## src/rtl/fir_stream_ctrl_pkg.sv

```systemverilog
// Shared definitions for the FIR stream controller and its datapath.
package fir_stream_ctrl_pkg;

  // Controller FSM encoding
  typedef enum logic [1:0] {
    IDLE    = 2'd0,
    LOAD    = 2'd1,
    COMPUTE = 2'd2,
    PRESENT = 2'd3
  } state_t;

  // Q8.8 filter coefficients shared with datapath_fir: 0.25, 0.5, 0.25
  localparam int unsigned COEF_FRAC_BITS = 8;
  localparam logic signed [15:0] COEF0 = 16'sd64;
  localparam logic signed [15:0] COEF1 = 16'sd128;
  localparam logic signed [15:0] COEF2 = 16'sd64;

endpackage

```

## src/rtl/fir_stream_ctrl.sv

```systemverilog
// Stream-side controller for the 3-tap FIR datapath: turns a valid/ready
// sample stream into ld_reg/ld_out load sequences and presents each result
// on a valid/ready output stream with warm-up handling and a result counter.
module fir_stream_ctrl #(
  parameter int unsigned DATAWIDTH   = 16,
  parameter int unsigned TAPS        = 3,
  parameter bit          DROP_WARMUP = 1'b1,
  parameter int unsigned CNTWIDTH    = 16
) (
  input  logic                          clk,
  input  logic                          rst,
  input  logic                          in_valid,
  output logic                          in_ready,
  input  logic signed [DATAWIDTH-1:0]   in_data,
  input  logic                          in_last,
  output logic signed [DATAWIDTH-1:0]   dp_x,
  output logic                          dp_ld_reg,
  output logic                          dp_ld_out,
  input  logic signed [2*DATAWIDTH-1:0] dp_y,
  output logic                          out_valid,
  input  logic                          out_ready,
  output logic signed [2*DATAWIDTH-1:0] out_data,
  output logic                          out_last,
  output logic                          out_warm,
  output logic [CNTWIDTH-1:0]           sample_count
);
  import fir_stream_ctrl_pkg::*;

  localparam int unsigned WARMW = (TAPS > 1) ? $clog2(TAPS) : 1;
  localparam logic [WARMW-1:0] WARM_LEN = WARMW'(TAPS - 1);

  state_t           state;
  logic             last_flag;
  logic [WARMW-1:0] warm_cnt;
  logic             is_warm;

  assign is_warm  = (warm_cnt < WARM_LEN);
  // The datapath output register is frozen while presenting, so dp_y is the result.
  assign out_data = dp_y;

  // Accept in IDLE, or in PRESENT in the same cycle the result is taken.
  always_comb begin
    in_ready = 1'b0;
    case (state)
      IDLE:    in_ready = 1'b1;
      PRESENT: in_ready = out_ready;
      default: in_ready = 1'b0;
    endcase
  end

  // Control FSM with registered strobes, result flags and counters.
  always_ff @(posedge clk or posedge rst) begin
    if (rst) begin
      state        <= IDLE;
      dp_x         <= '0;
      dp_ld_reg    <= 1'b0;
      dp_ld_out    <= 1'b0;
      last_flag    <= 1'b0;
      out_valid    <= 1'b0;
      out_last     <= 1'b0;
      out_warm     <= 1'b0;
      sample_count <= '0;
      warm_cnt     <= '0;
    end else begin
      dp_ld_reg <= 1'b0;
      dp_ld_out <= 1'b0;
      case (state)
        IDLE: begin
          if (in_valid) begin
            dp_x      <= in_data;
            last_flag <= in_last;
            dp_ld_reg <= 1'b1;
            state     <= LOAD;
          end
        end
        LOAD: begin
          dp_ld_out <= 1'b1;
          state     <= COMPUTE;
        end
        COMPUTE: begin
          if (is_warm) begin
            warm_cnt <= warm_cnt + 1'b1;
          end
          if (is_warm && DROP_WARMUP) begin
            state <= IDLE;
          end else begin
            out_valid <= 1'b1;
            out_last  <= last_flag;
            out_warm  <= is_warm;
            state     <= PRESENT;
          end
        end
        PRESENT: begin
          if (out_ready) begin
            sample_count <= sample_count + 1'b1;
            out_valid    <= 1'b0;
            out_last     <= 1'b0;
            out_warm     <= 1'b0;
            if (in_valid) begin
              dp_x      <= in_data;
              last_flag <= in_last;
              dp_ld_reg <= 1'b1;
              state     <= LOAD;
            end else begin
              state <= IDLE;
            end
          end
        end
        default: state <= IDLE;
      endcase
    end
  end

endmodule

```

## config.mk

```make
export PLATFORM = ihp-sg13g2
export DESIGN_NAME = fir_stream_ctrl
export DESIGN_NICKNAME = d
export VERILOG_FILES = /design/src/rtl/fir_stream_ctrl_pkg.sv /design/src/rtl/fir_stream_ctrl.sv
export SDC_FILE = /design/constraint.sdc
export NUM_CORES = 1
export LEC_CHECK = 0
export ABC_AREA = 1
export ABC_CLOCK_PERIOD_IN_PS = 2000
export BUFFER_PORTS_ARGS = -buffer_cell sg13g2_buf_1
export CAP_MARGIN = 20
export CELL_PAD_IN_SITES_DETAIL_PLACEMENT = 1
export CELL_PAD_IN_SITES_GLOBAL_PLACEMENT = 1
export CORE_MARGIN = 24
export CORE_UTILIZATION = 36
export CTS_CLUSTER_DIAMETER = 30
export DETAILED_ROUTE_END_ITERATION = 6
export GPL_TIMING_DRIVEN = 0
export PLACE_DENSITY_LB_ADDON = 0.3
export SETUP_SLACK_MARGIN = 0.15
export SYNTH_ARGS = -nofsm -noshare
export SYNTH_HDL_FRONTEND = slang
export SYNTH_SLANG_ARGS = --single-unit
```

## constraint.sdc

```tcl
create_clock -name clk -period 2 [get_ports clk]
set_input_delay 0.1 -clock clk [delete_from_list [all_inputs] [get_ports clk]]
set_output_delay 0.1 -clock clk [all_outputs]
set_load 0.05 [all_outputs]
```

==> impl_metrics.yaml, run 1 <==
worst_hold_path:
  hold_path_class: "input port to flip-flop"
die:
  die_area_um2: 20560
  start_util: 0.3798
  ios: 123
  fp.dieW_um: 143.4
  core-area_um2: 8622
  die_h_um: 143.4
  nWellTaps: 0
  row_count: 24
placed_design:
  pre_cts_slack_ns: 0.3918
  hpwl_um: 7073
  io_buffer_count: 89
  place.gp.congestion: 0.5852
detailed_routing:
  via_count: 1334
  wl_per_cell_um: 28.70
  drtIter0Drc: 57
  postRouteAntennaNets: 0
  drc_errors: 0
  first_pass_iters: 3
  drt-total-wl_um: 8093
  via_per_inst: 4.730
clock_network:
  cts_buffer_depth: 2
  ctsHoldBuffers: 0
  cts_sinks: 41
  clk_pin_slew_worst_paths_ns: 0.04
  cts_tree: "built"
  clock_latency_ns: 0.22
  root_buffer: "buf_4"
  post-cts-setup-buffer-count: 0
  numCtsBuffers: 9
  ctsResizeCount: 0
  htreeDepth: 3
cells_and_area:
  drive_gt1_frac: 0.06738
  area_growth_pct: 26.87
  most-common-layout-cells: "buf_1, dfrbpq_1, inv_1"
  final_common_cell: "buf_1"
  antenna_cells: 0
  largestRegisters: "dp_x x16, sample_count x16"
  nets: 330
setup_path:
  cp_num_buf_inv: 5
  end_kind: "flip-flop"
  path_cells: "inv_4 -> nor2_1 -> nor2_1 -> nand2_1 -> buf_2 -> buf_1 -> buf_1 -> buf_1 -> mux2_1"
  cp_common_cell: "buf_1"
  crit_family: "buffers and inverters"
  crit_type: "flip-flop to flip-flop"
  required_ns: 2.11
  worstPathArrival_ns: 1.69
  critPathMaxStageDelay_ns: 0.24
  crit_slowest_cell: "dfrbpq_1"
  worstSetupStartpointType: "flip-flop"
  critical_path_peak_fanout: 8
global_route:
  antenna_found_initial: 0
  grt_max_degree: 9
  grt_pass1_wl_um: 11480
  gr-total-overflow: 0
  track_usage: 0.05396
  grt_pass1_vias: 1570
sta:
  setup_viol: 0
  slew_violations: 0
  period_share: 0.7907
  finClkSkew_ns: 0.003661
  max_freq_mhz: 632.3
  finalHoldViolCount: 0
  worst_pin_slew_ns: 0.2660
  max_slew_margin: 0.8939
  tns_ns: 0
  rsz0062_at_grt: "false"
  fanout_violations: 0
  post-route-min-period_ns: 1.581
  final.setup.worst_slack_ns: 0.4186
yosys:
  synth_top_area_frac: 0.6133
  syn_inst: 168
  yosysTopAreaCell: "dfrbpq_1"
  ys_seq_elements: 41
  synth_warnings: 1
  syn_nets: 221
  avgSynthCellArea_um2: 19.49
  syn_area_um2: 3275
  ys_seq_area_frac: 0.6133
  netlist_top_cells_area: "dfrbpq_1, mux2_1, buf_1"
  synth.distinct_cells: 23
outcome:
  status: "complete, no violations"
power_and_ir_drop:
  power.total_uw: 2957
  powerDensity_nw_per_um2: 711.6
  peakVddDrop_mv: 4.505
  leakage_uw: 0.2735
job:
  drv_cap: 0
-- cells in the mapped netlist --
cell       n
mux2_1    16
nand2_2    2
buf_1     34
nand2_1   11
tielo      1
inv_1     11
nor3_1     2
dfrbpq_1  41
nand2b_1   1
a21o_1     1
nor2_1    10
xnor2_1    7
buf_2      1
inv_2      1
nand4_1    1
inv_4      2
a21oi_1    4
nand3_1    5
nor2_2     1
o21ai_1    3
xor2_1     7
nor3_2     3
nor2b_1    3
-- metal layers --
| layer | GRT usage | part of all wire | wire length (µm) |
|---|---|---|---|
| Metal3 | 0.09330 | 0.50 | 4010 |
| Metal5 | 0 | 0 | 0 |
| Metal4 | 0 | 0.00012 | 1 |
| Metal2 | 0.1260 | 0.50 | 4081 |
-- cells by family after synthesis --
logic type	after synthesis	share of synthesized area
simple gates	39	0.1053
buf+inv	49	0.1053
flops	41	0.6133
compound gates	8	0.02327
xor+xnor	14	0.06205
other cells	1	0.002216
mux	16	0.08864
-- where the power goes --
group / switching, µW / internal [µW]
Combinational: 705 / 293
Clock: 188 / 176
Sequential: 110 / 1490
Total: 1000 / 1950
-- final timing paths --
path	slack, ns	startpoint	to	cells past startpoint
setup / recovery	0.42	state[1]$_DFFE_PP0P_	dp_x[0]$_DFFE_PP0P_	9
hold / removal	0.06	in_data[1]	dp_x[1]$_DFFE_PP0P_	2
setup reg to reg	0.42	state[1]$_DFFE_PP0P_	dp_x[0]$_DFFE_PP0P_	9
hold reg to reg	0.29	warm_cnt[0]$_DFFE_PP0P_	warm_cnt[0]$_DFFE_PP0P_	1
max in group asynchronous	1.43	rst	dp_x[11]$_DFFE_PP0P_	4
min in group asynchronous	0.21	rst	dp_x[3]$_DFFE_PP0P_	3
-- final cells by class --
class / instances / area (µm²)
clock inverter: 7 / 38.10
multi-input combinational: 77 / 914.5
tie: 1 / 7.258
timing repair buffer: 98 / 711.2
fill: 606 / 4467
buffer: 35 / 255.8
inverter: 14 / 88.91
clock buffer: 9 / 130.6
sequential: 41 / 2009
-- metrics by stage --
step | utilization | hold slack [ns] | cell area, µm² | cells
finish | 0.4819 | 0.06132 | 4155 | 282
global route | 0.4819 | 0.03155 | 4155 | 282
CTS | 0.4819 | 0.04859 | 4155 | 282
detailed placement | 0.4623 | 0.2850 | 3986 | 266
global placement | 0.4548 | 0.2711 | 3921 | 257
floorplan | - | 0.2141 | 3275 | 168
(Power assumes the default switching activity.)
==> run 2, diff against run 1 <==
ABC_CLOCK_PERIOD_IN_PS = 1530   (was 2000)
CORE_UTILIZATION = 33   (was 36)
clock period = 1.53 ns   (was 2 ns; I/O delays follow)
==> impl_metrics.yaml, run 2 (synthesis results as in run 1) <==
cells_and_area:
  fin_cells: 295
  most-common-layout-cells: "buf_1, dfrbpq_1, inv_1"
  fillers: 678
  drive_gt1_frac: 0.1051
  area_growth_pct: 30.97
  register_area_um2: 2018
  nets: 343
  final_common_cell: "buf_1"
  multi_input_area_um2: 929.0
  antenna_cells: 0
  largestRegisters: "dp_x x16, sample_count x16"
setup_path:
  path_cells: "nand2_2 -> nor2_2 -> nand4_1 -> nor3_2 -> nand3_1 -> buf_2 -> nor2_2 -> nand3_1 -> nand2_1 -> nand2_1"
  worstSetupStartpointType: "flip-flop"
  worstPathArrival_ns: 1.37
  cp_num_buf_inv: 1
  end_kind: "flip-flop"
  crit_slowest_cell: "dfrbpq_2"
  critical_path_peak_fanout: 3
  crit_family: "simple AND/OR/NAND/NOR gates"
  required_ns: 1.64
  crit_type: "flip-flop to flip-flop"
  critPathMaxStageDelay_ns: 0.20
job:
  drv_cap: 0
detailed_routing:
  first_pass_iters: 4
  wl_per_cell_um: 27.54
  postRouteAntennaNets: 0
  drtIter0Drc: 69
  wl_metal3_um: 4323
  wl_metal4_um: 4
  via_count: 1339
  wl_metal2_um: 3796
  drc_errors: 0
  via_per_inst: 4.539
  drt-total-wl_um: 8123
sta:
  period_share: 0.8239
  slew_violations: 0
  max_slew_margin: 0.9038
  max_freq_mhz: 793.3
  final.setup.worst_slack_ns: 0.2695
  finalHoldViolCount: 0
  post-route-min-period_ns: 1.261
  worst_pin_slew_ns: 0.2412
  finClkSkew_ns: 0.001826
  fanout_violations: 0
  rsz0062_at_grt: "true"
  setup_viol: 0
die:
  fp.dieW_um: 147.6
  die_h_um: 147.6
  core-area_um2: 9390
  die_area_um2: 21790
  ios: 123
  nWellTaps: 0
  start_util: 0.3488
  row_count: 25
global_route:
  grt_pass1_vias: 1519
  gr-total-overflow: 0
  antenna_found_initial: 0
  grt_max_degree: 9
  grt_pass1_wl_um: 11400
  track_usage: 0.05052
clock_network:
  cts_buffer_depth: 2
  cts_tree: "built"
  clk_pin_slew_worst_paths_ns: 0.04
  cts_sinks: 41
  numCtsBuffers: 9
  clock_latency_ns: 0.22
  root_buffer: "buf_4"
  htreeDepth: 3
placed_design:
  dp.cells: 266
  hpwl_um: 6870
  io_buffer_count: 89
  place.gp.congestion: 0.6135
  pre_cts_slack_ns: -0.03162
power_and_ir_drop:
  internal_power_uw: 2601
  comb_power_share: 0.346
  power.share.clock: 0.121
  peakVddDrop_mv: 8.190
  leakage_uw: 0.3104
  powerDensity_nw_per_um2: 915.6
  power.total_uw: 3927
  seqPwrFrac: 0.533
  p_sw_frac: 0.3377
  netSwitchingPower_uw: 1326
worst_hold_path:
  hold_path_class: "input port to flip-flop"
outcome:
  status: "complete, no violations"
run 2: changes by cell type in the layout (fill, tap and decap cells not counted):
cell      delta
buf_1       +10
dfrbpq_1     -5
dfrbpq_2     +5
nor2_1       -3
nor2_2       +3
buf_4        +2
buf_2        +1
nand2_1      -1
nand2_2      +1
run 2: power groups by stage:
stage               registers, µW  logic (µW)  clock network [µW]
floorplan                    2600         494                   0
global placement             2110        1300                   0
detailed placement           2110        1340                   0
CTS                          2110        1340                 492
global route                 2130        1460                 538
finish                       2090        1360                 475
run 2: what timing repair did:
item	CTS	global route
gates resized for setup	3	8
setup endpoints to repair	10	11
setup buffers	2	11
gates cloned	0	0
pin swaps	2	5
hold buffers	0	0
run 2: cell type report:
class / instances / area share
sequential: 41 / 0.4704
multi-input combinational: 77 / 0.2166
timing repair buffer: 111 / 0.1916
buffer: 35 / 0.05964
clock buffer: 9 / 0.03046
inverter: 14 / 0.02073
clock inverter: 7 / 0.008883
tie: 1 / 0.001692
run 2: final timing paths:
| kind | slack (ns) | cells after the start | endpoint | startpoint |
|---|---|---|---|---|
| max | 0.27 | 10 | sample_count[15]$_DFFE_PP0P_ | sample_count[3]$_DFFE_PP0P_ |
| min | 0.02 | 3 | last_flag$_DFFE_PP0P_ | in_last |
| max reg2reg | 0.27 | 10 | sample_count[15]$_DFFE_PP0P_ | sample_count[3]$_DFFE_PP0P_ |
| min reg2reg | 0.29 | 1 | warm_cnt[0]$_DFFE_PP0P_ | warm_cnt[0]$_DFFE_PP0P_ |
| max in group asynchronous | 0.74 | 5 | dp_x[13]$_DFFE_PP0P_ | rst |
| min in group asynchronous | 0.21 | 3 | sample_count[9]$_DFFE_PP0P_ | rst |
run 2: routing by layer:
metal / track usage / up-vias / share of wire
Metal5: 0 / - / 0
Metal4: 0 / 0 / 0.00049
Metal3: 0.09516 / 2 / 0.53
Metal2: 0.1077 / 552 / 0.47
Metal1: - / 785 / -
run 2: tightest hold or removal path, stage by stage:
cell     delay (ns)
buf_1          0.05
nor2_1         0.06
a21oi_1        0.03
run 2: stage by stage:
stage	util	hold WS, ns	cell area, µm²	TNS [ns]
after floorplan	-	0.1906	3282	0
after global placement	0.4184	0.2529	3928	0
after detailed placement	0.4253	0.2561	3993	-0.2177
after CTS	0.4456	0.01400	4184	0
after global routing	0.4568	0.008313	4289	0
final	0.4568	0.02251	4289	0
==> run 3, diff against run 2 <==
ABC_AREA = 0   (was 1)
ABC_CLOCK_PERIOD_IN_PS = 1300   (was 1530)
CORE_UTILIZATION = 34   (was 33)
clock period = 1.3 ns   (was 1.53 ns; I/O delays follow)
==> impl_metrics.yaml, run 3 <==
outcome:
  status: "complete, no violations"
detailed_routing:
  drt-total-wl_um: 8671
  first_pass_iters: 4
  via_per_inst: 4.855
  drc_errors: 0
  postRouteAntennaNets: 0
  drtIter0Drc: 53
  via_count: 1442
  wl_per_cell_um: 29.20
global_route:
  gr-total-overflow: 0
  grt_pass1_wl_um: 12490
  busiest_layer: "Metal2"
  grt_pass1_vias: 1561
  grtUsagemetal3: 0.09868
  track_usage: 0.05537
  grtUsagemetal2: 0.1253
  grtUsagemetal4: 0
  grt_max_degree: 9
  antenna_found_initial: 0
power_and_ir_drop:
  leakage_uw: 0.2955
  peakVddDrop_mv: 10.74
  powerDensity_nw_per_um2: 1045
yosys:
  synth_common_cells: "dfrbpq_1, buf_1, mux2_1, xnor2_1, nand2_1"
  syn_nets: 216
  ys_seq_elements: 41
  avgSynthCellArea_um2: 20.36
  syn_inst: 163
  yosysMostFrequentCell: "dfrbpq_1"
  netlist_top_cells_area: "dfrbpq_1, mux2_1, buf_1"
  synth.distinct_cells: 25
  syn_area_um2: 3319
  synth_warnings: 1
  yosysTopAreaCell: "dfrbpq_1"
  synth_top_area_frac: 0.6052
  ys.flop_type: "dfrbpq_1"
  ys_seq_area_frac: 0.6052
sta:
  final.setup.worst_slack_ns: 0.1806
  max_freq_mhz: 893.3
  setup_viol: 0
  period_share: 0.8611
  slew_violations: 0
  finClkSkew_ns: 0.003450
  fanout_violations: 0
  rsz0062_at_grt: "true"
  worst_pin_slew_ns: 0.2415
  post-route-min-period_ns: 1.119
  finalHoldViolCount: 0
  max_slew_margin: 0.9037
worst_hold_path:
  hold_path_class: "input port to flip-flop"
setup_path:
  worstPathArrival_ns: 1.23
  critPathMaxStageDelay_ns: 0.21
  path_cells: "buf_8 -> buf_16 -> and4_2 -> nand4_1 -> buf_4 -> nor3_2 -> xor2_1"
  crit_type: "flip-flop to flip-flop"
  endpoint: "sample_count[10]$_DFFE_PP0P_"
  worstSetupStartpointType: "flip-flop"
  end_kind: "flip-flop"
  r2r_start: "state[1]$_DFFE_PP0P_"
  rrSetupSlack_ns: 0.18
  startpoint: "state[1]$_DFFE_PP0P_"
  critical_path_peak_fanout: 5
  r2r_cells: 7
  cp_num_buf_inv: 3
  crit_family: "simple AND/OR/NAND/NOR gates"
  required_ns: 1.41
  worstReg2RegEnd: "sample_count[10]$_DFFE_PP0P_"
  crit_slowest_cell: "dfrbpq_2"
  cp_num_cells: 7
placed_design:
  io_buffer_count: 89
  hpwl_um: 7099
  place.gp.congestion: 0.6222
  pre_cts_slack_ns: -0.1851
  dp.cells: 261
clock_network:
  htreeDepth: 3
  cts_buffer_depth: 2
  clock_latency_ns: 0.23
  numCtsBuffers: 9
  cts_tree: "built"
  clk_pin_slew_worst_paths_ns: 0.05
  cts_sinks: 41
  root_buffer: "buf_4"
cells_and_area:
  nets: 345
  area_growth_pct: 37.94
  antenna_cells: 0
  largestRegisters: "dp_x x16, sample_count x16"
  fin_cells: 297
  most-common-layout-cells: "buf_1, dfrbpq_1, mux2_1"
  drive_gt1_frac: 0.08754
  final_common_cell: "buf_1"
die:
  ios: 123
  die_area_um2: 21550
  row_count: 25
  nWellTaps: 0
  start_util: 0.3569
  core-area_um2: 9299
  fp.dieW_um: 146.8
  die_h_um: 146.8
job:
  drv_cap: 0
-- run 3: how the worst min path moves through the flow --
stage / from / to / slack [ns] / cells after the start
2_1_floorplan: in_valid / state[0]$_DFFE_PP0P_ / 0.19 / 2
5_1_grt: in_data[4] / dp_x[4]$_DFFE_PP0P_ / 0.0002 / 2
3_5_place_dp: in_data[0] / dp_x[0]$_DFFE_PP0P_ / 0.26 / 2
3_3_place_gp: in_data[9] / dp_x[9]$_DFFE_PP0P_ / 0.25 / 2
6_report: in_data[6] / dp_x[6]$_DFFE_PP0P_ / 0.02 / 2
4_1_cts: in_data[11] / dp_x[11]$_DFFE_PP0P_ / 0.008 / 2
-- run 3: layout make-up --
class                           instances  area [µm²]
Tie cell                                1       7.258
Clock inverter                          7       38.10
Multi-Input combinational cell         79       994.3
Timing Repair Buffer                  118        1025
Clock buffer                            9       130.6
Sequential cell                        41        2018
Buffer                                 36       332.0
Inverter                                6       32.66
Fill cell                             635        4721
-- run 3: cells by family after synthesis --
group | after synthesis | share of synthesized area
AO/OA/AOI/OAI | 11 | 0.03335
flip-flops | 41 | 0.6052
AND/OR/NAND/NOR | 34 | 0.09568
other | 1 | 0.002187
buffers and inverters | 42 | 0.09623
multiplexers | 17 | 0.09295
XOR/XNOR | 17 | 0.07436
-- run 3: through the flow --
step	TNS, ns	util	hold WS (ns)	cell area (µm²)	total power, µW
global placement	-2.116	0.4320	0.2543	4017	4040
finish	0	0.4923	0.02017	4578	4786
floorplan	0	-	0.1946	3371	3669
detailed placement	-1.647	0.4390	0.2571	4082	4073
global route	0	0.4923	0.0001821	4578	5033
CTS	0	0.4673	0.007798	4345	4714
-- run 3: repair_timing --
action                     CTS  global route
hold endpoints to repair     0             5
hold buffers                 0             5
pin swaps                    6             3
setup buffers                7             8
resized for setup            9             7
setup endpoints to repair   30            16
-- run 3: per-layer routing --
metal   part of all wire  wire [µm]
Metal2              0.50       4333
Metal3              0.50       4327
Metal4            0.0012         10
Metal5                 0          0
-- run 3: report_power, final --
| part | total (µW) | internal (µW) | switching (µW) |
|---|---|---|---|
| clock network | 567 | 270 | 297 |
| logic | 1750 | 655 | 1100 |
| registers | 2460 | 2300 | 165 |
